**config.mk**
```make
export PLATFORM = asap7
export DESIGN_NAME = m_fmap_writer_1
export DESIGN_NICKNAME = d
export VERILOG_FILES = /design/src/rtl/m_fmap_writer_1_pkg.sv /design/src/rtl/m_fmap_writer_1_requant_relu.sv /design/src/rtl/m_fmap_writer_1.sv
export SDC_FILE = /design/constraint.sdc
export NUM_CORES = 1
export LEC_CHECK = 0
export ABC_AREA = 1
export BUFFER_PORTS_ARGS = -buffer_cell BUFx2_ASAP7_75t_R
export CAP_MARGIN = 15
export CORE_MARGIN = 1.2
export CORE_UTILIZATION = 50
export CORNER = BC
export CTS_BUF_LIST = BUFx16f_ASAP7_75t_R
export DETAILED_ROUTE_END_ITERATION = 8
export GPL_TIMING_DRIVEN = 0
export PLACE_DENSITY = 0.79
export SYNTH_ARGS = -nofsm -noshare
export SYNTH_HDL_FRONTEND = slang
export SYNTH_HIERARCHICAL = 1
export SYNTH_MINIMUM_KEEP_SIZE = 0
export SYNTH_SLANG_ARGS = --single-unit
```
**constraint.sdc**
```tcl
# times in ps, capacitances in fF
create_clock -name clk -period 170 [get_ports clk]
set_input_delay 34 -clock clk [delete_from_list [all_inputs] [get_ports clk]]
set_output_delay 34 -clock clk [all_outputs]
set_load 0.5 [all_outputs]
```
**src/rtl/m_fmap_writer_1_pkg.sv**
```systemverilog
// Shared definitions for the layer-1 feature-map writer and the pooling reader:
// frame geometry, bus widths and the writer state encoding.
package m_fmap_writer_1_pkg;

    localparam int unsigned FmapW      = 26;
    localparam int unsigned FmapH      = 26;
    localparam int unsigned FmapPixels = FmapW * FmapH;
    localparam int unsigned AddrW      = 10;
    localparam int unsigned DataW      = 8;
    localparam int unsigned InW        = 20;
    localparam int unsigned Shift      = 8;

    typedef enum logic [1:0] {
        StWaitSof = 2'd0,
        StFill    = 2'd1,
        StDone    = 2'd2
    } fmap_state_e;

endpackage

```
**src/rtl/m_fmap_writer_1_requant_relu.sv**
```systemverilog
// Combinational requantizer: arithmetic shift (optionally rounded when FMAP_ROUND_EN is
// defined), ReLU and saturation of a signed IN_W accumulator down to DATA_W unsigned.
module m_requant_relu #(
    parameter int unsigned IN_W   = 20,
    parameter int unsigned SHIFT  = 8,
    parameter int unsigned DATA_W = 8
) (
    input  logic [IN_W-1:0]   data,
    output logic [DATA_W-1:0] q
);

    localparam logic signed [IN_W:0] MaxVal = (IN_W + 1)'((1 << DATA_W) - 1);
`ifdef FMAP_ROUND_EN
    localparam logic signed [IN_W:0] Bias = (IN_W + 1)'(1 << (SHIFT - 1));
`endif

    // One extra bit so the rounding bias can never wrap a large positive value.
    logic signed [IN_W:0] ext;
    logic signed [IN_W:0] y;

    always_comb begin
        ext = $signed({data[IN_W-1], data});
`ifdef FMAP_ROUND_EN
        ext = ext + Bias;
`endif
        y = ext >>> SHIFT;
        if (y[IN_W]) begin
            q = '0;
        end else if (y > MaxVal) begin
            q = '1;
        end else begin
            q = y[DATA_W-1:0];
        end
    end

endmodule

```
**src/rtl/m_fmap_writer_1.sv**
```systemverilog
// Layer-1 feature-map writer: requantizes the conv stream and stores one raster frame,
// then holds it until the pooling stage releases it. Rounding via FMAP_ROUND_EN.
module m_fmap_writer_1
    import m_fmap_writer_1_pkg::*;
#(
    parameter int unsigned IN_W   = InW,
    parameter int unsigned SHIFT  = Shift,
    parameter int unsigned FMAP_W = FmapW,
    parameter int unsigned FMAP_H = FmapH,
    parameter int unsigned ADDR_W = AddrW,
    parameter int unsigned DATA_W = DataW
) (
    input  logic              clk,
    input  logic              rst,
    input  logic              conv_valid,
    input  logic              conv_sof,
    input  logic [IN_W-1:0]   conv_data,
    output logic              conv_ready,
    output logic              wr_en,
    output logic [ADDR_W-1:0] ram_write_addr,
    output logic [DATA_W-1:0] d_out,
    output logic              layer_1_write_complete,
    input  logic              layer_2_ready,
    output logic              sof_err
);

    localparam int unsigned       Pixels    = FMAP_W * FMAP_H;
    localparam logic [ADDR_W-1:0] LastPixel = ADDR_W'(Pixels - 1);

    fmap_state_e       state_q;
    logic [ADDR_W-1:0] count_q;
    logic              ready_q;
    logic              wr_en_q;
    logic [ADDR_W-1:0] addr_q;
    logic [DATA_W-1:0] data_q;
    logic              complete_q;
    logic              sof_err_q;

    logic [DATA_W-1:0] pixel;
    logic              xfer;

    m_requant_relu #(
        .IN_W   (IN_W),
        .SHIFT  (SHIFT),
        .DATA_W (DATA_W)
    ) u_requant (
        .data (conv_data),
        .q    (pixel)
    );

    assign xfer = conv_valid & ready_q;

    always_ff @(posedge clk or negedge rst) begin
        if (!rst) begin
            state_q    <= StWaitSof;
            count_q    <= '0;
            ready_q    <= 1'b0;
            wr_en_q    <= 1'b0;
            addr_q     <= '0;
            data_q     <= '0;
            complete_q <= 1'b0;
            sof_err_q  <= 1'b0;
        end else begin
            wr_en_q   <= 1'b0;
            sof_err_q <= 1'b0;
            unique case (state_q)
                StWaitSof: begin
                    ready_q <= 1'b1;
                    if (xfer) begin
                        if (conv_sof) begin
                            wr_en_q <= 1'b1;
                            addr_q  <= '0;
                            data_q  <= pixel;
                            count_q <= ADDR_W'(1);
                            state_q <= StFill;
                        end else begin
                            sof_err_q <= 1'b1;
                        end
                    end
                end
                StFill: begin
                    ready_q <= 1'b1;
                    if (xfer) begin
                        wr_en_q <= 1'b1;
                        data_q  <= pixel;
                        if (conv_sof) begin
                            // Resync: restart the frame with this pixel at address 0.
                            addr_q    <= '0;
                            count_q   <= ADDR_W'(1);
                            sof_err_q <= 1'b1;
                        end else begin
                            addr_q <= count_q;
                            if (count_q == LastPixel) begin
                                count_q <= '0;
                                ready_q <= 1'b0;
                                state_q <= StDone;
                            end else begin
                                count_q <= count_q + ADDR_W'(1);
                            end
                        end
                    end
                end
                StDone: begin
                    // Complete is raised one cycle after entry so the last write lands first.
                    if (complete_q && layer_2_ready) begin
                        complete_q <= 1'b0;
                        ready_q    <= 1'b1;
                        state_q    <= StWaitSof;
                    end else begin
                        complete_q <= 1'b1;
                        ready_q    <= 1'b0;
                    end
                end
                default: begin
                    state_q <= StWaitSof;
                    count_q <= '0;
                    ready_q <= 1'b0;
                end
            endcase
        end
    end

    assign conv_ready             = ready_q;
    assign wr_en                  = wr_en_q;
    assign ram_write_addr         = addr_q;
    assign d_out                  = data_q;
    assign layer_1_write_complete = complete_q;
    assign sof_err                = sof_err_q;

`ifndef SYNTHESIS
    a_addr_in_frame: assert property (@(posedge clk) disable iff (!rst)
        wr_en |-> (ram_write_addr <= LastPixel));
    a_no_write_when_complete: assert property (@(posedge clk) disable iff (!rst)
        layer_1_write_complete |-> !wr_en);
    a_no_accept_when_complete: assert property (@(posedge clk) disable iff (!rst)
        layer_1_write_complete |-> !conv_ready);
`endif

endmodule

```
* Word level (Yosys, flattened, before mapping)
Cells that the tools add are included. W data, S select, Z words.
Cells by class: $lt $le $gt $ge 1, $add $sub $neg 1, reductions and logical operators 6, bitwise operators 2, equality and inequality tests 9, mux-type cells 37
Operators by type and width (count):
- $mux W10 | 9
- $mux W8 | 5
- $pmux W10 S3 | 1
- $pmux W10 S2 | 1
- $pmux W8 S2 | 1
- $gt A12 B9 Y1 const B | 1
- $mux W2 | 6
- $ne A2 B2 Y1 const B | 6
- $add A10 B1 Y10 const B | 1
- $eq A10 B10 Y1 const B | 1
- $mux W1 | 10
- $reduce_and A4 Y1 | 2
- $pmux W2 S3 | 1
- $reduce_and A6 Y1 | 1
- $pmux W1 S2 | 2
- $pmux W1 S3 | 1
- $eq A2 B1 Y1 const B | 1
- $eq A2 B2 Y1 const B | 1
- $logic_not A2 Y1 | 1
- $reduce_bool A2 Y1 | 1
- $and A1 B1 Y1 | 1
- $logic_and A1 B1 Y1 | 1
- $not A1 Y1 | 1
Storage, ports and cells: logic and storage cells 64, input bits 25, output and inout bits 22, register bits 34

* Depth between registers and ports, before layout
Gate-level depths: netlist of run 1.
depth after elaboration 6, mapped depth 8, depth with buffers taken out 8

* Hierarchy
The synthesis of run 1 kept the hierarchy.
By module, submodules not included:
- m_fmap_writer_1 | area each 26.827 um^2, sequential area each 12.889 um^2, cells each 197, times used 1
- m_requant_relu | area each 1.662 um^2, sequential area each 0.000 um^2, cells each 18, times used 1

* Worst setup path after synthesis of run 1
Ideal clock, no wire load.
path type reg2reg, start register state_q[1], end register count_q[9], clock period less this slack 171.5 ps, buffers on the path 0, path slack -1.5 ps, arrival time 156.4 ps, cell stages (with the launch flop) 8, setup time 15.1 ps, required time 154.9 ps, path through DFFASRHQNx1 -> INVx3 -> OAI21x1 -> NAND2x2 -> NOR2x2 -> NAND2x2 -> OAI21x1 -> AOI21x1
On the way: word-level cells in the longest chain between the ends 3, elaborated cells between the ends (all ways) 9, classes of those cells eq/ne (5); mux (1); bitwise (1); reduce/logical (2)
Ends and longest elaborated chain:
- start, declared | line m_fmap_writer_1.sv:30 | fmap_state_e state_q;
- start signal, assigned | line m_fmap_writer_1.sv:55 | state_q <= StWaitSof;
- start signal, assigned | line m_fmap_writer_1.sv:75 | state_q <= StFill;
- start signal, assigned | line m_fmap_writer_1.sv:96 | state_q <= StDone;
- $eq A2 B1 Y1, or another cell as far along | line m_fmap_writer_1.sv:66 | unique case (state_q)
- $ne A2 B2 Y1 (no line) or $not A1 Y1 (tied branches)
- $reduce_and A4 Y1 (no line)
- end signal, assigned | line m_fmap_writer_1.sv:98 | count_q <= count_q + ADDR_W'(1);
- end, declared | line m_fmap_writer_1.sv:31 | logic [ADDR_W-1:0] count_q;
Parallel ways exist; a longest one is shown, timed or not. A chain may end at the register's enable or synchronous reset.

* Worst setup path after layout of run 1
start register state_q[1], end register count_q[5]
Same word-level chain as after synthesis.

==> results of run 1 <==
final timing paths:
path                                        start           endpoint  slack, ps  cells past startpoint
worst max-delay path                   state_q[1]         count_q[5]          3                      7
worst max register to register         state_q[1]         count_q[5]          3                      7
worst min-delay path                          rst            sof_err         21                      1
max in group asynchronous                     rst         count_q[3]        123                      1
min in group clk                    conv_data[19]           d_out[7]         30                      3
worst min register to register  ram_write_addr[0]  ram_write_addr[0]         39                      1
through the flow:
step | cells | instance area [um^2] | power, mW | util [%]
floorplan | 248 | 29.9 | 0.870 | -
global placement | 339 | 34.2 | 0.986 | 62.5
detailed placement | 339 | 34.2 | 0.990 | 62.5
CTS | 350 | 36.4 | 1.41 | 66.5
global route | 362 | 37.6 | 1.53 | 68.7
finish | 362 | 37.6 | 1.48 | 68.7
power by group:
group | switching, mW | internal, mW
Combinational | 0.364 | 0.330
Clock | 0.127 | 0.271
Sequential | 0.0513 | 0.342
routing by layer:
metal  up-vias  routed length (um)  global-route usage [%]
M1         811                   -                       -
M2        1101                 195                    14.8
M3         112                 247                    12.0
M4          29                  45                    1.97
M5           0                  26                    2.82
M6           0                   0                       0
M7           -                   0                       0
cell type report:
cell class	instances	area, um^2
Fill cell	286	17.1
Sequential cell	34	12.9
Multi-Input combinational cell	124	12.4
Timing Repair Buffer	53	4.33
Inverter	50	2.33
Clock buffer	5	1.60
Tap cell	54	1.57
Tie cell	34	1.49
Buffer	6	0.875
Clock inverter	2	0.117
flip-flops by register name, indices dropped and copies added, names as in the netlist:
signal / count
ram_write_addr: 10
layer_1_write_complete: 1
wr_en: 1
sof_err: 1
state_q: 2
count_q: 10
d_out: 8
conv_ready: 1
synthesized netlist by cell type (all sizes together):
library cell  count
INV              50
DFFASRHQN        34
AO21             26
NOR2             26
NAND2            22
AOI21            16
AND3             14
BUF               6
OAI21             6
AND2              5
NOR3              3
OA21              3
AOI211            1
AOI221            1
NAND3             1
TIEHI             1
worst max-delay path, stage by stage (launching register included):
cell and delay, ps:
DFFASRHQNx1 45, BUFx6f 18, OAI21x1 15, NAND2x2 23, INVx3 15, NAND2x1 15
NAND2x1 9, NOR2x1 8
logic make-up after synthesis:
kind of cell           synth area share [%]
other                                 0.154
flip-flops                             45.2
buffers and inverters                  11.2
AND/OR/NAND/NOR                        23.9
AO/OA/AOI/OAI                          19.5
what timing repair did:
action | CTS | global route
endpoints found under the setup margin | 5 | 9
pin swaps | 2 | 5
setup buffers | 4 | 12
resized for setup | 1 | 2
==> reports/metrics.yaml, run 1 <==
critical_path:
  required_ps: 186
  end_kind: "register"
  crit_path_max_fanout: 7
  cp-start-kind: "register"
  cp_data_arrival_time_ps: 183
  critPathKind: "register to register"
clocking:
  clockBufferDepth: 2
  cts_hold_buf: 0
  h-tree-depth: 2
  clk_latency_ps: 31
  cts_sinks: 34
  cts_made_buffers: 5
  cts.clk_slew.worst_paths_ps: 7
  cts_tree: "done"
  clockRootBuffer: "BUFx16f"
timing:
  drv_slew: 0
  rsz0062_at_grt: "yes"
  clock.fmax_mhz: 6000
  period_share_pct: 98.1
  final.setup_skew_ps: 1.76
  layout_min_cycle_time_ps: 167
  hold_ws_ps: 21.0
  setup_viol: 0
  tightest_slew_ps: 117
  hold_viol: 0
  fin_ws_ps: 3.20
  slew_headroom_pct: 63.6
  tns_ps: 0
layout:
  layout_common_cells: "INVx1, BUFx2, DFFASRHQNx1, TIEHIx1, NOR2x1"
  area_growth_pct: 32.0
  drive_above_1_share_pct: 28.6
  final_common_cell: "INVx1"
  fin_nets: 333
  diodes: 0
route:
  wl_um: 514
  first_pass_iters: 2
  vias_per_cell: 5.67
  ant_nets: 0
  route.detailed.drc: 0
  wl_per_cell_um: 1.42
  routed-via-count: 2053
  drt_iter0_drc: 43
yosys:
  avgSynthCellArea_um2: 0.133
  synth_top_cell_area_share_pct: 45.2
  ys_ff_latch: 34
  syn_inst: 215
  synth_area_um2: 28.5
  synth_top_area_cell: "DFFASRHQNx1"
  synth_warnings: 33
  yosysSeqAreaShare_pct: 45.2
  yosysUniqueCellTypes: 24
  synthTopCellsByArea: "DFFASRHQNx1, NOR2x1, AO21x1"
job:
  cap_violations: 0
place:
  hpwl_um: 372
  dp_slack_ps: -14.3
  gp_congestion: 0.532
  port_buffers: 37
floorplanning:
  io_pins: 47
  rows: 27
  die_w_um: 9.95
  core-area_um2: 54.7
  die_y_um: 9.95
  initial_core_util_pct: 52.1
  dieArea_um2: 99.0
global_route:
  grt_usage_pct: 6.44
  grt_pass1_vias: 1823
  grt_max_degree: 35
  globalRouteOverflowTotal: 0
  grt_pass1_wl_um: 824
hold_path:
  hp-class: "input pin to async pin"
power:
  leakagePower_nw: 18.7
  ir_worst_vdd_v: 0.00931
  power_density_nw_per_um2: 39500
outcome:
  status: "complete, no violations"
Note: power is estimated with default switching activity, not from simulation.
==> run 2: changes to the inputs <==
Settings changed: PLACE_DENSITY 0.79 to not set, PLACE_DENSITY_LB_ADDON set to 0.08.
==> reports/metrics.yaml, run 2 (synthesis results as in run 1) <==
job:
  cap_violations: 0
route:
  first_pass_iters: 2
  drt_iter0_drc: 40
  wl_um: 506
  routed-via-count: 2002
  wl_per_cell_um: 1.42
  route.detailed.drc: 0
  vias_per_cell: 5.61
  ant_nets: 0
global_route:
  grt_pass1_vias: 1830
  grt_usage_pct: 6.38
  globalRouteOverflowTotal: 0
  grt_max_degree: 35
  grt_pass1_wl_um: 823
layout:
  diodes: 0
  fin_nets: 328
  ff_latch_area_um2: 12.9
  final_util_pct: 67.9
  layout_common_cells: "INVx1, BUFx2, DFFASRHQNx1, TIEHIx1, NOR2x1"
  area_growth_pct: 30.3
  multi_input_area_um2: 12.5
  final_common_cell: "INVx1"
  drive_above_1_share_pct: 27.7
  fillers: 305
floorplanning:
  core-area_um2: 54.7
  rows: 27
  io_pins: 47
  initial_core_util_pct: 52.1
  die_w_um: 9.95
  dieArea_um2: 99.0
  die_y_um: 9.95
power:
  power_density_nw_per_um2: 39100
  ir_worst_vdd_v: 0.00989
  clkPwrFrac_pct: 27.3
  combPwrFrac_pct: 45.6
  p_int_uw: 919
  pwr-share-seq_pct: 27.1
  p_sw_uw: 532
  leakagePower_nw: 18.2
  switching_share_pct: 36.7
critical_path:
  cp_slowest_cell: "DFFASRHQNx1"
  timing.rr.start: "state_q[0]"
  end_kind: "register"
  required_ps: 186
  cp-start-kind: "register"
  critPathMaxStageDelay_ps: 41
  critical_path_buf_inv_count: 2
  crit_path_max_fanout: 6
  critPathKind: "register to register"
  cp_data_arrival_time_ps: 182
  path_cells: "BUFx6f -> BUFx3 -> OAI21x1 -> NAND2x2 -> NOR2x2 -> NAND2x2 -> OAI21x1 -> AOI21x1"
  cp-startpoint: "state_q[0]"
  cp_top_family: "simple AND/OR/NAND/NOR gates"
timing:
  hold_viol: 0
  layout_min_cycle_time_ps: 166
  drv_slew: 0
  tightest_slew_ps: 115
  setup_viol: 0
  tns_ps: 0
  period_share_pct: 97.6
  final.setup_skew_ps: 2.24
  clock.fmax_mhz: 6030
  slew_headroom_pct: 64.2
place:
  hpwl_um: 377
  gp_congestion: 0.525
  port_buffers: 37
clocking:
  cts.clk_slew.worst_paths_ps: 8
  h-tree-depth: 2
  cts_tree: "done"
  clockRootBuffer: "BUFx16f"
  cts_made_buffers: 5
  clockBufferDepth: 2
  clk_latency_ps: 31
  cts_sinks: 34
hold_path:
  hp-class: "input pin to async pin"
outcome:
  status: "complete, no violations"
[run 2: metal layers]
| layer | vias up | track usage, % | routed length [um] |
|---|---|---|---|
| M7 | - | 0 | 0 |
| M6 | 0 | 0 | 0 |
| M5 | 0 | 2.14 | 16 |
| M4 | 17 | 2.51 | 42 |
| M3 | 78 | 12.2 | 238 |
| M2 | 1106 | 14.4 | 210 |
| M1 | 801 | - | - |
[run 2: cell type report]
cell class | count | area share (%)
flip-flops and latches | 34 | 34.7
clock buffers | 5 | 4.32
clock inverters | 2 | 0.314
plain buffers | 6 | 2.36
repair buffers | 48 | 10.2
multi-input cells | 124 | 33.6
tie cells | 34 | 4.00
well taps | 54 | 4.24
inverters | 50 | 6.24
[run 2: metrics by stage]
step	hold WS, ps	cell area [um^2]	worst slack [ps]	cells	total power [mW]
finish	23.8	37.1	4.09	357	1.45
global route	26.2	37.1	-0.341	357	1.50
CTS	25.1	36.2	0.319	348	1.40
detailed placement	40.3	34.2	-12.9	339	0.989
global placement	40.2	34.2	-15.0	339	0.987
floorplan	17.1	29.9	-1.49	248	0.870
[run 2: path summary, 6_finish.rpt]
path,endpoint,slack (ps),cells after the start
worst max register to register,count_q[9],4,8
max in group asynchronous,count_q[9],123,1
worst max-delay path,count_q[9],4,8
worst min-delay path,wr_en,24,1
min in group clk,d_out[5],30,4
worst min register to register,ram_write_addr[0],40,1
[run 2: worst reg2reg max path: stages (launching register included)]
cell and delay (ps):
DFFASRHQNx1 41, BUFx6f 17, BUFx3 15, OAI21x1 11
NAND2x2 19, NOR2x2 17, NAND2x2 10, OAI21x1 12
AOI21x1 10
[run 2: repair_timing]
action | in CTS | in global routing
gates resized for setup | 0 | 3
pin swaps | 1 | 3
hold buffers | 0 | 0
endpoints found under the hold margin | 0 | 0
setup endpoints to repair | 4 | 12
setup buffers | 2 | 9
[run 2: power groups by stage]
stage	logic (mW)	clock network (mW)	registers, mW
5_1_grt	0.697	0.410	0.397
6_report	0.661	0.396	0.393
3_5_place_dp	0.586	0	0.404
2_1_floorplan	0.472	0	0.398
4_1_cts	0.608	0.401	0.393
3_3_place_gp	0.585	0	0.403
==> run 3: changes to the inputs <==
Settings changed: CELL_PAD_IN_SITES_DETAIL_PLACEMENT set to 1, CELL_PAD_IN_SITES_GLOBAL_PLACEMENT set to 1, CORE_UTILIZATION 50 to 39.
==> reports/metrics.yaml, run 3 (synthesis results as in run 1) <==
clocking:
  clockRootBuffer: "BUFx16f"
  cts_made_buffers: 5
  cts_sinks: 34
  clk_latency_ps: 32
  h-tree-depth: 2
  cts_tree: "done"
  clockBufferDepth: 2
  cts.clk_slew.worst_paths_ps: 8
floorplanning:
  dieArea_um2: 120
  rows: 31
  initial_core_util_pct: 40.1
  io_pins: 47
  die_y_um: 10.9
  core-area_um2: 71.0
  die_w_um: 10.9
timing:
  final.setup_skew_ps: 2.62
  tightest_slew_ps: 108
  clock.fmax_mhz: 5990
  hold_viol: 0
  layout_min_cycle_time_ps: 167
  period_share_pct: 98.2
  setup_viol: 0
  tns_ps: 0
  slew_headroom_pct: 66.3
  drv_slew: 0
route:
  first_pass_iters: 2
  dr_wl_m3_um: 241
  dr_wl_m4_um: 29
  route.detailed.drc: 0
  wl_per_cell_um: 1.46
  drt-m2-wl_um: 241
  drt_iter0_drc: 40
  top_layer_used: "M5"
  vias_per_cell: 5.47
  ant_nets: 0
  routed-via-count: 2028
  wl_um: 541
critical_path:
  end_kind: "register"
  cp_data_arrival_time_ps: 184
  cp-start-kind: "register"
  crit_path_max_fanout: 6
  critPathKind: "register to register"
  required_ps: 187
layout:
  diodes: 0
  stdcell_count: 371
  fillers: 553
  area_growth_pct: 32.8
  ff_latch_area_um2: 12.9
  fin_nets: 333
  drive_above_1_share_pct: 28.8
  final_common_cell: "INVx1"
  layout_common_cells: "INVx1, BUFx2, DFFASRHQNx1, TIEHIx1, NOR2x1"
  multi_input_area_um2: 12.4
place:
  gp_congestion: 0.534
  port_buffers: 37
  dpl.cell_count: 347
  hpwl_um: 415
power:
  leakagePower_nw: 18.5
  power_density_nw_per_um2: 39500
  ir_worst_vdd_v: 0.00818
hold_path:
  hp-class: "input pin to async pin"
global_route:
  grt_usage_pct: 5.67
  grt_max_degree: 35
  grt_pass1_vias: 1902
  grt_pass1_wl_um: 879
  globalRouteOverflowTotal: 0
job:
  cap_violations: 0
outcome:
  status: "complete, no violations"
[run 3: worst paths after layout]
| kind | start | endpoint | slack, ps | depth (start not counted) |
|---|---|---|---|---|
| worst max-delay path | state_q[0] | ram_write_addr[8] | 3 | 7 |
| worst min-delay path | rst | sof_err | 21 | 1 |
| worst max register to register | state_q[0] | ram_write_addr[8] | 3 | 7 |
| worst min register to register | ram_write_addr[0] | ram_write_addr[0] | 40 | 1 |
| max in group asynchronous | rst | d_out[7] | 127 | 1 |
| min in group clk | conv_data[15] | d_out[7] | 29 | 4 |
[run 3: cell type report]
| cell class | instances | area share (%) |
|---|---|---|
| tie cells | 34 | 3.93 |
| clock buffers | 5 | 4.24 |
| flip-flops and latches | 34 | 34.1 |
| repair buffers | 53 | 11.3 |
| well taps | 62 | 4.78 |
| clock inverters | 3 | 0.540 |
| inverters | 50 | 6.09 |
| plain buffers | 6 | 2.31 |
| multi-input cells | 124 | 32.8 |
[run 3: timing repair]
action | 4_1_cts | 5_1_grt
hold buffers | 0 | 0
setup buffers | 5 | 10
resized for setup | 1 | 0
setup endpoints to repair | 12 | 11
gates cloned | 0 | 1
pin swaps | 1 | 5
[run 3: metal layers]
layer  vias to the layer above  global-route usage, %
M1                         812                      -
M2                        1106                   13.5
M3                          80                   10.0
M4                          30                   1.79
M5                           0                   2.57
M6                           0                      0
M7                           -                      0
[run 3: report_power, final]
group,internal [mW],switching [mW]
registers,0.342,0.0494
clock network,0.274,0.138
logic,0.329,0.362
total,0.946,0.549
[run 3: critical path: stages (launching register included)]
cell and delay [ps]:
DFFASRHQNx1 41, BUFx6f 17, NAND2x1 9, AND3x1 23, BUFx6f 16, BUFx12f 14, AND3x1 17, AO21x2 12
[run 3: stage by stage]
step | cell area (um^2) | power, mW | setup slack, ps | util [%] | hold WS [ps]
after detailed placement | 34.4 | 0.996 | -17.3 | 48.5 | 40.6
after global routing | 37.8 | 1.55 | -0.827 | 53.3 | 24.6
final | 37.8 | 1.49 | 3.08 | 53.3 | 21.3
after floorplan | 29.9 | 0.870 | -1.49 | - | 17.1
after global placement | 34.4 | 0.992 | -18.3 | 48.5 | 39.7
after CTS | 36.8 | 1.44 | 0.522 | 51.8 | 24.2
